File: src/rtl/dehaze_pkg.sv
// Shared constants and types for the dehaze pipeline stages.
package dehaze_pkg;

    // Fixed-point widths used across the pipeline.
    localparam int Q16_W = 16;
    localparam int PIX_W = 8;

    // Haze-retention factor omega = 0.9 in Q0.16.
    localparam logic [Q16_W-1:0] OMEGA_Q16 = 16'd58982;

    // Reciprocal substituted when the atmospheric light is zero.
    localparam logic [Q16_W-1:0] SAT_Q16 = 16'hFFFF;

    // Sequencer states of the atmospheric-light inverter.
    typedef enum logic [2:0] {
        ST_IDLE   = 3'd0,
        ST_LOAD   = 3'd1,
        ST_DIV    = 3'd2,
        ST_STORE  = 3'd3,
        ST_COMMIT = 3'd4
    } inv_state_t;

endpackage

File: src/rtl/seq_div_16by8.sv
// Restoring divider: 16-bit dividend by 8-bit divisor, one quotient bit per
// cycle, MSB first. A load pulse arms it; it then runs exactly 16 iterations.
// 'finished' is high during the cycle whose closing edge performs the 16th
// iteration, so the quotient is final in the cycle after 'finished'.
module seq_div_16by8
    import dehaze_pkg::*;
(
    input  logic             clk,
    input  logic             rst,
    input  logic             load,
    input  logic [Q16_W-1:0] dividend,
    input  logic [PIX_W-1:0] divisor,
    output logic [Q16_W-1:0] quotient,
    output logic             zero,
    output logic             finished
);

    // 9-bit partial remainder: the shifted value can reach 2*divisor-1,
    // so one extra bit keeps the compare free of overflow.
    logic [PIX_W:0]   rem_q;
    logic [Q16_W-1:0] quo_q;
    logic [PIX_W-1:0] dvs_q;
    logic [3:0]       cnt_q;
    logic             active_q;
    logic             zero_q;
    logic             sub_ok;

    // Trial compare of the shifted remainder against the divisor.
    always_comb begin
        sub_ok = ({rem_q, quo_q[Q16_W-1]} >= {2'b00, dvs_q});
    end

    // Iteration register: load arms, then shift/subtract for 16 cycles.
    always_ff @(posedge clk) begin
        if (!rst) begin
            rem_q    <= '0;
            quo_q    <= '0;
            dvs_q    <= '0;
            cnt_q    <= '0;
            active_q <= 1'b0;
            zero_q   <= 1'b0;
        end else if (load) begin
            rem_q    <= '0;
            quo_q    <= dividend;
            dvs_q    <= divisor;
            cnt_q    <= '0;
            active_q <= 1'b1;
            zero_q   <= (divisor == '0);
        end else if (active_q) begin
            if (sub_ok) begin
                rem_q <= 9'({rem_q, quo_q[Q16_W-1]} - {2'b00, dvs_q});
            end else begin
                rem_q <= {rem_q[PIX_W-1:0], quo_q[Q16_W-1]};
            end
            quo_q <= {quo_q[Q16_W-2:0], sub_ok};
            cnt_q <= cnt_q + 4'd1;
            if (cnt_q == 4'd15) begin
                active_q <= 1'b0;
            end
        end
    end

    assign quotient = quo_q;
    assign zero     = zero_q;
    assign finished = active_q && (cnt_q == 4'd15);

endmodule

File: src/rtl/atm_light_inverter.sv
// Per-frame reciprocal of the atmospheric light: Ac_Inv = omega / Ac (Q0.16)
// for R, G and B in turn through one shared divider. The three outputs are
// replaced together on a single edge so downstream never mixes two frames.
//
// Handshake: start is a one-cycle request honoured only in IDLE; Ac_R/G/B are
// captured on that edge. busy is high while the channels are being computed;
// done pulses for one cycle (COMMIT) and the outputs are already new in that
// cycle. Requests while busy or during done are dropped, not queued.
module atm_light_inverter
    import dehaze_pkg::*;
#(
    parameter logic [Q16_W-1:0] OMEGA     = OMEGA_Q16,
    parameter logic [Q16_W-1:0] SAT_VALUE = SAT_Q16
)
(
    input  logic             clk,
    input  logic             rst,
    input  logic             start,
    input  logic [PIX_W-1:0] Ac_R,
    input  logic [PIX_W-1:0] Ac_G,
    input  logic [PIX_W-1:0] Ac_B,
    output logic             busy,
    output logic             done,
    output logic [Q16_W-1:0] Ac_Inv_R,
    output logic [Q16_W-1:0] Ac_Inv_G,
    output logic [Q16_W-1:0] Ac_Inv_B
);

    // Sequencer state, visible hierarchically for checkers.
    inv_state_t       state;
    inv_state_t       state_next;

    logic [1:0]       channel;
    logic [PIX_W-1:0] ac_r_q;
    logic [PIX_W-1:0] ac_g_q;
    logic [PIX_W-1:0] ac_b_q;
    logic [PIX_W-1:0] divisor;
    logic [Q16_W-1:0] shadow_r;
    logic [Q16_W-1:0] shadow_g;
    logic [Q16_W-1:0] div_quotient;
    logic [Q16_W-1:0] result;
    logic             div_load;
    logic             div_zero;
    logic             div_finished;

    // Select the captured channel that feeds the divider.
    always_comb begin
        divisor = ac_b_q;
        case (channel)
            2'd0:    divisor = ac_r_q;
            2'd1:    divisor = ac_g_q;
            default: divisor = ac_b_q;
        endcase
    end

    assign div_load = (state == ST_LOAD);
    assign result   = div_zero ? SAT_VALUE : div_quotient;

    seq_div_16by8 u_div (
        .clk      (clk),
        .rst      (rst),
        .load     (div_load),
        .dividend (OMEGA),
        .divisor  (divisor),
        .quotient (div_quotient),
        .zero     (div_zero),
        .finished (div_finished)
    );

    // Next-state logic for the channel sequencer.
    always_comb begin
        state_next = state;
        case (state)
            ST_IDLE:   if (start) state_next = ST_LOAD;
            ST_LOAD:   state_next = ST_DIV;
            ST_DIV:    if (div_finished) state_next = ST_STORE;
            ST_STORE:  state_next = (channel == 2'd2) ? ST_COMMIT : ST_LOAD;
            ST_COMMIT: state_next = ST_IDLE;
            default:   state_next = ST_IDLE;
        endcase
    end

    // State register.
    always_ff @(posedge clk) begin
        if (!rst) begin
            state <= ST_IDLE;
        end else begin
            state <= state_next;
        end
    end

    // Capture, per-channel shadow storage and the atomic output update.
    // The blue result is the last one produced, so it goes straight to the
    // output alongside the red and green shadows on the edge entering COMMIT;
    // that way the outputs are already new in the cycle done is high.
    always_ff @(posedge clk) begin
        if (!rst) begin
            channel  <= '0;
            ac_r_q   <= '0;
            ac_g_q   <= '0;
            ac_b_q   <= '0;
            shadow_r <= '0;
            shadow_g <= '0;
            Ac_Inv_R <= '0;
            Ac_Inv_G <= '0;
            Ac_Inv_B <= '0;
        end else begin
            case (state)
                ST_IDLE: begin
                    if (start) begin
                        ac_r_q  <= Ac_R;
                        ac_g_q  <= Ac_G;
                        ac_b_q  <= Ac_B;
                        channel <= 2'd0;
                    end
                end
                ST_STORE: begin
                    case (channel)
                        2'd0: begin
                            shadow_r <= result;
                            channel  <= 2'd1;
                        end
                        2'd1: begin
                            shadow_g <= result;
                            channel  <= 2'd2;
                        end
                        default: begin
                            Ac_Inv_R <= shadow_r;
                            Ac_Inv_G <= shadow_g;
                            Ac_Inv_B <= result;
                            channel  <= 2'd0;
                        end
                    endcase
                end
                default: ;
            endcase
        end
    end

    assign busy = (state == ST_LOAD) || (state == ST_DIV) || (state == ST_STORE);
    assign done = (state == ST_COMMIT);

endmodule

File: config.mk
export PLATFORM = asap7
export DESIGN_NAME = atm_light_inverter
export DESIGN_NICKNAME = d
export VERILOG_FILES = /design/src/rtl/dehaze_pkg.sv /design/src/rtl/seq_div_16by8.sv /design/src/rtl/atm_light_inverter.sv
export SDC_FILE = /design/constraint.sdc
export NUM_CORES = 1
export LEC_CHECK = 0
export ABC_AREA = 1
export BUFFER_PORTS_ARGS = -buffer_cell BUFx2_ASAP7_75t_R
export CORE_MARGIN = 1
export CORE_UTILIZATION = 50
export CORNER = BC
export DETAILED_ROUTE_END_ITERATION = 12
export GPL_TIMING_DRIVEN = 0
export PLACE_DENSITY = 0.7
export RECOVER_POWER = 100
export SYNTH_ARGS = -nofsm -noshare
export SYNTH_HDL_FRONTEND = slang
export SYNTH_HIERARCHICAL = 1
export SYNTH_MINIMUM_KEEP_SIZE = 0
export SYNTH_SLANG_ARGS = --single-unit
export TNS_END_PERCENT = 100
File: constraint.sdc
# times in ps, capacitances in fF
create_clock -name clk -period 350 [get_ports clk]
set_clock_uncertainty 10 [all_clocks]
set_input_delay 35 -clock clk [delete_from_list [all_inputs] [get_ports clk]]
set_output_delay 35 -clock clk [all_outputs]
set_load 1 [all_outputs]
==> results of run 1 <==
==> worst max-delay path, cell delays in order, from the launching register on <==
cell	delay, ps
DFFHQNx1	37
BUFx6f	19
INVx8	8
NOR2x1	34
INVx1	55
BUFx12f	25
OAI21x1	8
OR2x2	17
OR5x1	31
OAI22x1	9
==> logic make-up (layout without fill, tap and decap cells) <==
family | Yosys count | count (layout) | synth area share (%)
fa+ha+maj | 1 | 1 | 0.171
flops | 148 | 148 | 36.1
buf+inv | 191 | 373 | 11.4
xor+xnor | 15 | 15 | 2.03
compound gates | 245 | 245 | 22.9
simple gates | 306 | 306 | 27.3
other cells | 2 | 16 | 0.0733
==> flip-flops by register name, indices dropped and copies added, names as in the netlist, 9 cells and up <==
name            cells
Ac_Inv_G           16
u_div/rem_q         9
u_div/quotient     16
shadow_g           16
shadow_r           16
Ac_Inv_B           16
Ac_Inv_R           16
==> final cells by class <==
cell class	count	area share, %
clock inverters	4	0.294
tie cells	16	0.504
inverters	133	4.32
multi-input cells	567	44.8
plain buffers	58	4.22
flip-flops and latches	148	31.1
repair buffers	150	7.87
well taps	112	2.35
clock buffers	28	4.55
==> what timing repair did <==
| item | CTS | global route |
|---|---|---|
| hold buffers | 72 | 2 |
| setup endpoints to repair | 0 | 0 |
| endpoints found under the hold margin | 30 | 2 |
==> power groups by stage <==
| stage | Clock (W) | Combinational [W] | Sequential [W] |
|---|---|---|---|
| after floorplan | 0 | 0.000502 | 0.000750 |
| after global placement | 0 | 0.000561 | 0.000753 |
| after detailed placement | 0 | 0.000562 | 0.000753 |
| after CTS | 0.000795 | 0.000585 | 0.000733 |
| after global routing | 0.000814 | 0.000601 | 0.000734 |
| final | 0.000788 | 0.000575 | 0.000733 |
==> layout by cell type, fill, tap and decap left out, drive strengths merged, types with 2 or more instances in the layout <==
cell    instances
BUF           236
DFFHQN        148
INV           137
NOR2          124
OAI21          96
AND2           71
AOI21          62
AO21           44
NAND2          37
NAND3          35
OR2            27
OA21           20
XOR2           13
AO22           10
TIEHI           9
TIELO           7
AND3            6
OA211           6
AO221           5
OR4             2
XNOR2           2
OR5             2
==> layer usage <==
metal	vias to the layer above	share of wire, %
M3	231	50
M6	0	0
M4	48	6.3
M5	0	2.2
M2	3984	41
M7	-	0
M1	3215	-
==> how the worst min path moves through the flow <==
stage | startpoint | endpoint | slack, ps | depth (start not counted)
after floorplan | u_div/zero$_SDFFE_PN0P_ | u_div/zero$_SDFFE_PN0P_ | 25 | 1
after global placement | u_div/zero$_SDFFE_PN0P_ | u_div/zero$_SDFFE_PN0P_ | 28 | 1
after detailed placement | u_div/zero$_SDFFE_PN0P_ | u_div/zero$_SDFFE_PN0P_ | 28 | 1
after CTS | Ac_G[6] | ac_g_q[6]$_SDFFE_PN0P_ | 0.2 | 5
after global routing | start | state[0]$_SDFFE_PN0P_ | 2 | 6
final | rst | u_div/quotient[0]$_SDFFE_PN0P_ | 4 | 4
==> metrics by stage <==
| stage | power (W) | hold slack (ps) | area [sq um] | setup slack [ps] | instances |
|---|---|---|---|---|---|
| 2_1_floorplan | 0.00125 | 24.9 | 120 | 140 | 922 |
| 4_1_cts | 0.00211 | 0.234 | 141 | 123 | 1214 |
| 6_report | 0.00210 | 4.15 | 139 | 74.7 | 1216 |
| 5_1_grt | 0.00215 | 2.10 | 139 | 63.4 | 1216 |
| 3_5_place_dp | 0.00132 | 28.1 | 129 | 125 | 1110 |
| 3_3_place_gp | 0.00131 | 28.2 | 129 | 125 | 1110 |
==> flow_metrics.tcl, run 1 <==
set metrics [dict create \
    gp_congestion 0.560 \
    m3WireLength_microns 1050 \
    async_reset_ff_share_pct 0 \
    clock-sinks 148 \
    path_class "reg -> reg" \
    m4_usage_pct 2.40 \
    synthCells 908 \
    netlist_top_cells_area "DFFHQNx1 (36%), OAI21x1 (9.4%), AOI21x1 (6.1%), NOR2x1 (5.8%), NOR2x2 (5.5%)" \
    m2_length_microns 853 \
    cts-resized-gates 0 \
    p_per_area_mw_per_mm2 15100 \
    r2r_end "u_div/zero$_SDFFE_PN0P_" \
    clock_path_buffers 2 \
    grt_pass1_wl_microns 3400 \
    yosys_most_used_dff "DFFHQNx1" \
    swShare_pct 30.2 \
    cts_buffers 17 \
    via_per_inst 6.15 \
    r2r-start "channel[1]$_SDFFE_PN0P_" \
    finalHoldViolations 0 \
    leakage_nw 90.0 \
    cp.arrival_ps 313 \
    multi_input_area_sq_um 62.2 \
    startpoint "channel[1]$_SDFFE_PN0P_" \
    reg2reg_depth 9 \
    timing.setup.tns_ps 0 \
    yosys.cell_count.top_type "DFFHQNx1" \
    p_sw_w 0.000633 \
    status "finished clean" \
    grt_setup_unrepaired "false" \
    drive_gt1_share_pct 38.9 \
    start_util_pct 51.3 \
    dieHeight_microns 17.5 \
    ys_seq_area_share_pct 36.1 \
    n_antenna_cell 0 \
    drtAntennaViolNets 0 \
    hold_path_class "in -> reg" \
    cap_viol_max_count 0 \
    cts_setup_buffers 0 \
    setup-violations-final 0 \
    crit_fanout 10 \
    drt_wl_total_microns 2080 \
    fin_crit_ps 275 \
    area_growth_pct 16.3 \
    ys.warnings.count 33 \
    grt.m3_usage_pct 18.3 \
    power_frac_seq_pct 35.0 \
    yosys-top-cells-count "DFFHQNx1 (148), INVx1 (126), OAI21x1 (96)" \
    internal-power_w 0.00146 \
    fill_cells 1242 \
    syn_area_sq_um 119 \
    combPwrFrac_pct 27.4 \
    wire_per_inst_microns 1.71 \
    htree_num_levels 4 \
    yosysTopAreaCell "DFFHQNx1" \
    r2r_slack_ps 75 \
    vias 7478 \
    wl_m4_microns 131 \
    ys_ff_latch 148 \
    die_w_microns 17.5 \
    cts_tree "built" \
    path_clk_slew_ps 12 \
    ir_drop_mv 4.50 \
    first_global_vias 7206 \
    worst_pin_slew_ps 83.6 \
    grt_busiest_layer "M2" \
    layout.area.seq_sq_um 43.2 \
    end_kind "flop" \
    yosysTopAreaCellShare_pct 36.1 \
    timing.final.crit_share_pct 78.7 \
    drc_errors 0 \
    startpoint_type "flop" \
    fp.dieArea_sq_um 305 \
    synth_area_per_cell_sq_um 0.132 \
    max_freq_ghz 3.63 \
    yosysUniqueCellTypes 40 \
    max_slew_margin_pct 73.9 \
    rows 56 \
    endpoint "u_div/zero$_SDFFE_PN0P_" \
    fin_nets 1119 \
    drt_iter0_drc 79 \
    ios 77 \
    gr-usage-m2_pct 19.3 \
    hpwlAfterDp_microns 1560 \
    cts-root-buf "BUFx4" \
    clk_latency_ps 63 \
    core_sq_um 233 \
    overflow 0 \
    dr.pass1.iters 4 \
    grt_max_degree 17 \
    port_buffers 76 \
    slew_violations 0 \
    post-route-util_pct 59.7 \
    grt_usage_pct 8.70 \
    cp.required_ps 388 \
    p_clk_share_pct 37.6 \
]
No activity file was read; power rests on OpenSTA's default activity.
==> run 2: changes to the inputs <==
Settings changed: ABC_AREA 1 to 0, PLACE_DENSITY 0.7 to 0.74.
Clock period 350 ps to 240 ps, I/O delays scaled along.
==> run 2 against run 1 <==
- global-route usage up 0.74 points
- setup slack worse by 74 ps
- combinational power up 39%
- critical path depth down 1
- die area down 12%
- cell area down 10%
- sequential cell count unchanged
- sequential share of layout area up 3.5 points
- largest cell class unchanged
==> flow_metrics.tcl, run 2 <==
set metrics [dict create \
    status "finished clean" \
    syn_area_sq_um 103 \
    ys_ff_latch 148 \
    path_class "reg -> reg" \
    yosysTopAreaCell "DFFHQNx1" \
    post-route-util_pct 62.1 \
    crit_chain "INVx2 -> AND2x4 -> FAx1 -> MAJx2 -> OA211x2 -> OR3x2 -> OR3x1 -> OA211x2" \
    holdPathStages 3 \
    leakage_nw 85.1 \
    yosysTopAreaCellShare_pct 42.0 \
    timing.final.crit_share_pct 99.8 \
    stdcell_count 1116 \
    cpLargestDelayFamily "simple AND/OR/NAND/NOR gates" \
    drc_errors 0 \
    fp.dieArea_sq_um 267 \
    yosys.cell_count.top_type "OA211x2" \
    cts_buffers 17 \
    cap_viol_max_count 0 \
    overflow 0 \
    startpoint_type "flop" \
    wire_per_inst_microns 1.81 \
    drt_wl_total_microns 2020 \
    cp.arrival_ps 288 \
    grt_setup_unrepaired "true" \
    grt_max_degree 20 \
    max_freq_ghz 4.18 \
    die_w_microns 16.3 \
    gp_congestion 0.552 \
    reg2reg_depth 8 \
    yosys-top-cells-count "OA211x2 (152), DFFHQNx1 (148), NAND2x1 (135)" \
    cp_common_cell "OA211x2" \
    holdWs_ps 3.87 \
    drtAntennaViolNets 0 \
    cts_tree "built" \
    synth_area_per_cell_sq_um 0.127 \
    hold_path_class "in -> reg" \
    setup-violations-final 0 \
    async_reset_ff_share_pct 0 \
    p_per_area_mw_per_mm2 24100 \
    hpwlAfterDp_microns 1410 \
    netlist_top_cells_area "DFFHQNx1 (42%), OA211x2 (17%), NAND2x1 (11%), INVx1 (5.7%), OR2x2 (3.1%)" \
    clock-sinks 148 \
    ir_drop_mv 9.06 \
    rows 52 \
    cp.required_ps 289 \
    worst_pin_slew_ps 49.1 \
    hp-start "rst" \
    clk_latency_ps 63 \
    n_antenna_cell 0 \
    fin_nets 1027 \
    ios 77 \
    yosys_most_used_dff "DFFHQNx1" \
    r2r-start "u_div/dvs_q[0]$_SDFFE_PN0P_" \
    dp_cells 1001 \
    final_cell_mix "BUFx2 (198), OA211x2 (152), DFFHQNx1 (147), NAND2x1 (135), INVx1 (131)" \
    vias 7375 \
    final_common_cell "BUFx2" \
    ys.warnings.count 33 \
    fill_cells 1088 \
    dieHeight_microns 16.3 \
    area_growth_pct 21.2 \
    first_global_vias 6836 \
    cts-root-buf "BUFx4" \
    port_buffers 75 \
    cp_num_buf_inv 1 \
    r2r_slack_ps 0.5 \
    crit_fanout 6 \
    grt_pass1_wl_microns 3260 \
    r2r_end "u_div/rem_q[5]$_SDFFE_PP0P_" \
    whs_endpoint "channel[0]$_SDFFE_PN0P_" \
    ys_seq_area_share_pct 42.0 \
    start_util_pct 51.2 \
    fin_crit_ps 239 \
    via_per_inst 6.61 \
    path_clk_slew_ps 13 \
    cp_slowest_cell "DFFHQNx2" \
    drive_gt1_share_pct 50.1 \
    slew_violations 0 \
    max_stage_delay_ps 45 \
    max_slew_margin_pct 84.7 \
    core_sq_um 201 \
    finalHoldViolations 0 \
    end_kind "flop" \
    drt_iter0_drc 229 \
    synthCells 808 \
    clock_path_buffers 2 \
    grt_usage_pct 9.44 \
    yosysUniqueCellTypes 43 \
    htree_num_levels 4 \
    dr.pass1.iters 4 \
]
-- run 2: logic make-up (layout without fill, tap and decap cells) --
group,Yosys count,after routing,synth area share (%)
compound gates,211,211,23.3
xor+xnor,15,15,2.37
fa+ha+maj,2,2,0.326
buf+inv,194,384,11.4
flops,148,148,42.0
other cells,2,16,0.0850
simple gates,236,236,20.5
-- run 2: per-stage QoR --
stage | setup slack (ps) | instance area, sq um | TNS [ps] | total power, W
after detailed placement | -14.0 | 112 | -62.5 | 0.00184
after floorplan | 0.213 | 104 | 0 | 0.00176
after global routing | -3.29 | 125 | -9.11 | 0.00308
final | 0.531 | 125 | 0 | 0.00301
after global placement | -11.8 | 112 | -58.4 | 0.00184
after CTS | -0.573 | 125 | -0.573 | 0.00300
-- run 2: cell type report --
cell class | instances | area [sq um] | area share [%]
flip-flops and latches | 148 | 43.2 | 34.6
clock buffers | 23 | 5.47 | 4.38
clock inverters | 9 | 1.91 | 1.53
multi-input cells | 464 | 48.0 | 38.5
well taps | 104 | 3.03 | 2.43
repair buffers | 159 | 11.7 | 9.40
inverters | 135 | 5.98 | 4.79
plain buffers | 58 | 4.75 | 3.81
tie cells | 16 | 0.700 | 0.561
-- run 2: how the worst max path moves through the flow --
| stage | startpoint | slack [ps] | depth (start not counted) | endpoint |
|---|---|---|---|---|
| floorplan | u_div/dvs_q[0]$_SDFFE_PN0P_ | 0.2 | 8 | u_div/rem_q[6]$_SDFFE_PP0P_ |
| global placement | u_div/dvs_q[0]$_SDFFE_PN0P_ | -12 | 8 | u_div/rem_q[7]$_SDFFE_PP0P_ |
| detailed placement | u_div/dvs_q[0]$_SDFFE_PN0P_ | -14 | 8 | u_div/rem_q[5]$_SDFFE_PP0P_ |
| CTS | u_div/dvs_q[0]$_SDFFE_PN0P_ | -0.6 | 8 | u_div/rem_q[5]$_SDFFE_PP0P_ |
| global route | u_div/dvs_q[0]$_SDFFE_PN0P_ | -3 | 8 | u_div/rem_q[5]$_SDFFE_PP0P_ |
| finish | u_div/dvs_q[0]$_SDFFE_PN0P_ | 0.5 | 8 | u_div/rem_q[5]$_SDFFE_PP0P_ |
-- run 2: repair_timing --
item / CTS / global route
pin swaps: 2 / 7
setup buffers: 3 / 6
resized for setup: 3 / 3
gates cloned: 0 / 0
hold buffers: 75 / 0
setup endpoints to repair: 8 / 9
hold endpoints to repair: 104 / 0
-- run 2: per-layer routing --
layer / track usage (%) / vias to the layer above / wire length (microns)
M5: 2.22 / 0 / 35
M7: 0 / - / 0
M4: 2.69 / 42 / 166
M3: 18.9 / 361 / 992
M2: 22.1 / 3939 / 829
M1: - / 3033 / -
M6: 0 / 0 / 0
-- run 2: report_power, final --
group / leakage (nW) / switching, W / internal, W
Combinational: 54.6 / 0.000351 / 0.000448
Sequential: 24.3 / 0.0000500 / 0.00104
Clock: 6.23 / 0.000435 / 0.000687
Total: 85.1 / 0.000836 / 0.00217
-- run 2: tightest hold or removal path, stage by stage --
cell and delay, ps:
BUFx2 19, BUFx2 25, AND2x2 18
==> run 3: changes to the inputs <==
==> constraint.sdc (replaced) <==
# times in ps, capacitances in fF
create_clock -name clk -period 240 [get_ports clk]
set_clock_uncertainty 10 [all_clocks]
set_input_delay 36 -clock clk [delete_from_list [all_inputs] [get_ports clk]]
set_output_delay 36 -clock clk [all_outputs]
set_load 1 [all_outputs]
==> run 3 against run 2 <==
- setup slack worse by 0.081 ps
- core utilization down 0.54 points
- first-iteration DRC count down 4.8%
- register-to-register slack about the same
- sequential power about the same
- routed wire length barely moved
- largest power group unchanged
==> flow_metrics.tcl, run 3 (synthesis results as in run 2) <==
set metrics [dict create \
    status "finished clean" \
    dp_cells 1001 \
    fill_cells 1082 \
    pre_cts_ws_ps -14.0 \
    cp_slowest_cell "DFFHQNx1" \
    drc_errors 0 \
    hp-start "Ac_R[7]" \
    dieHeight_microns 16.3 \
    dr.pass1.iters 4 \
    cp_num_buf_inv 1 \
    final_cell_mix "BUFx2 (183), OA211x2 (152), DFFHQNx1 (147), NAND2x1 (135), INVx1 (131)" \
    fin_nets 1012 \
    ir_drop_mv 9.03 \
    crit_fanout 7 \
    drt_wl_total_microns 2030 \
    fp.dieArea_sq_um 267 \
    fin_ws_ps 0.450 \
    swShare_pct 27.8 \
    crit_chain "BUFx6f -> AND2x4 -> FAx1 -> MAJx2 -> OA211x2 -> OR3x2 -> OR3x1 -> OA211x2" \
    finalHoldViolations 0 \
    gp_congestion 0.552 \
    grt_usage_pct 9.48 \
    vias 7324 \
    drtAntennaViolNets 0 \
    max_freq_ghz 4.17 \
    fin_crit_ps 240 \
    max_stage_delay_ps 39 \
    slew_violations 0 \
    path_clk_slew_ps 16 \
    p_sw_w 0.000834 \
    startpoint_type "flop" \
    cts-root-buf "BUFx4" \
    r2r_slack_ps 0.4 \
    hpwlAfterDp_microns 1410 \
    r2r_end "u_div/rem_q[5]$_SDFFE_PP0P_" \
    setup-violations-final 0 \
    internal-power_w 0.00216 \
    max_slew_margin_pct 84.7 \
    n_antenna_cell 0 \
    grt_pass1_wl_microns 3270 \
    start_util_pct 51.2 \
    core_sq_um 201 \
    cp.arrival_ps 288 \
    via_per_inst 6.65 \
    drive_gt1_share_pct 49.3 \
    htree_num_levels 4 \
    timing.final.crit_share_pct 99.8 \
    final_common_cell "BUFx2" \
    path_class "reg -> reg" \
    combPwrFrac_pct 26.3 \
    leakage_nw 84.3 \
    holdWs_ps 5.35 \
    cp.required_ps 289 \
    power_frac_seq_pct 36.2 \
    area_growth_pct 20.2 \
    r2r-start "u_div/quotient[15]$_SDFFE_PN0P_" \
    grt_setup_unrepaired "true" \
    die_w_microns 16.3 \
    cp_common_cell "OA211x2" \
    wire_per_inst_microns 1.84 \
    clk_latency_ps 63 \
    p_clk_share_pct 37.5 \
    ios 77 \
    clock_path_buffers 2 \
    stdcell_count 1101 \
    rows 52 \
    cts_tree "built" \
    drt_iter0_drc 218 \
    clock-sinks 148 \
    port_buffers 75 \
    p_per_area_mw_per_mm2 24200 \
    cpLargestDelayFamily "simple AND/OR/NAND/NOR gates" \
    first_global_vias 6787 \
    cts_buffers 17 \
    hold_path_class "in -> reg" \
    end_kind "flop" \
    whs_endpoint "ac_r_q[7]$_SDFFE_PN0P_" \
    overflow 0 \
    cap_viol_max_count 0 \
    worst_pin_slew_ps 49.0 \
    holdPathStages 4 \
    post-route-util_pct 61.5 \
    reg2reg_depth 8 \
    grt_max_degree 20 \
]
[run 3: cell types whose count changed in the layout (fill, tap and decap cells not counted), sizes merged]
cell and change:
BUF -15
[run 3: cell type report]
class	instances	area [sq um]	share of cell area (%)
Buffer	58	4.75	3.84
Clock buffer	23	5.47	4.42
Inverter	135	5.98	4.84
Clock inverter	9	1.91	1.54
Timing Repair Buffer	144	10.6	8.60
Tap cell	104	3.03	2.45
Multi-Input combinational cell	464	48.0	38.8
Sequential cell	148	43.2	34.9
Tie cell	16	0.700	0.566
[run 3: worst max path at each step]
stage	start	end	slack (ps)	cells past startpoint
5_1_grt	u_div/dvs_q[0]$_SDFFE_PN0P_	u_div/rem_q[5]$_SDFFE_PP0P_	-3	8
3_5_place_dp	u_div/dvs_q[0]$_SDFFE_PN0P_	u_div/rem_q[5]$_SDFFE_PP0P_	-14	8
2_1_floorplan	u_div/dvs_q[0]$_SDFFE_PN0P_	u_div/rem_q[6]$_SDFFE_PP0P_	0.2	8
3_3_place_gp	u_div/dvs_q[0]$_SDFFE_PN0P_	u_div/rem_q[7]$_SDFFE_PP0P_	-12	8
6_report	u_div/quotient[15]$_SDFFE_PN0P_	u_div/rem_q[5]$_SDFFE_PP0P_	0.4	8
4_1_cts	u_div/dvs_q[0]$_SDFFE_PN0P_	u_div/rem_q[5]$_SDFFE_PP0P_	-0.6	8
[run 3: power by group through the flow]
stage	registers [W]	logic, W	clock network (W)
finish	0.00109	0.000788	0.00112
global route	0.00109	0.000822	0.00115
CTS	0.00109	0.000777	0.00113
detailed placement	0.00112	0.000725	0
global placement	0.00112	0.000723	0
floorplan	0.00111	0.000647	0
[run 3: routing by layer]
layer / global-route usage [%] / up-vias / wire, microns
M4: 2.72 / 48 / 174
M2: 22.4 / 3904 / 822
M6: 0 / 0 / 0
M3: 18.8 / 369 / 991
M7: 0 / - / 0
M1: - / 3003 / -
M5: 2.22 / 0 / 37
[run 3: per-stage QoR]
stage	power, W	cell area, sq um	setup TNS [ps]
after floorplan	0.00176	104	0
after global placement	0.00184	112	-58.4
after detailed placement	0.00184	112	-62.5
after CTS	0.00299	124	-0.573
after global routing	0.00307	124	-9.11
final	0.00300	124	0
[run 3: worst register-to-register path: stages, from the launching register on]
cell and delay [ps]:
DFFHQNx1 39, BUFx6f 16, AND2x4 16, FAx1 15, MAJx2 27, OA211x2 30, OR3x2 34, OR3x1 23
OA211x2 25
[run 3: timing repair]
| item | CTS | global route |
|---|---|---|
| setup endpoints to repair | 8 | 9 |
| hold buffers | 60 | 0 |
| pin swaps | 2 | 7 |
| setup buffers | 3 | 6 |
| endpoints found under the hold margin | 69 | 0 |
| cloned | 0 | 0 |
| gates resized for setup | 3 | 3 |
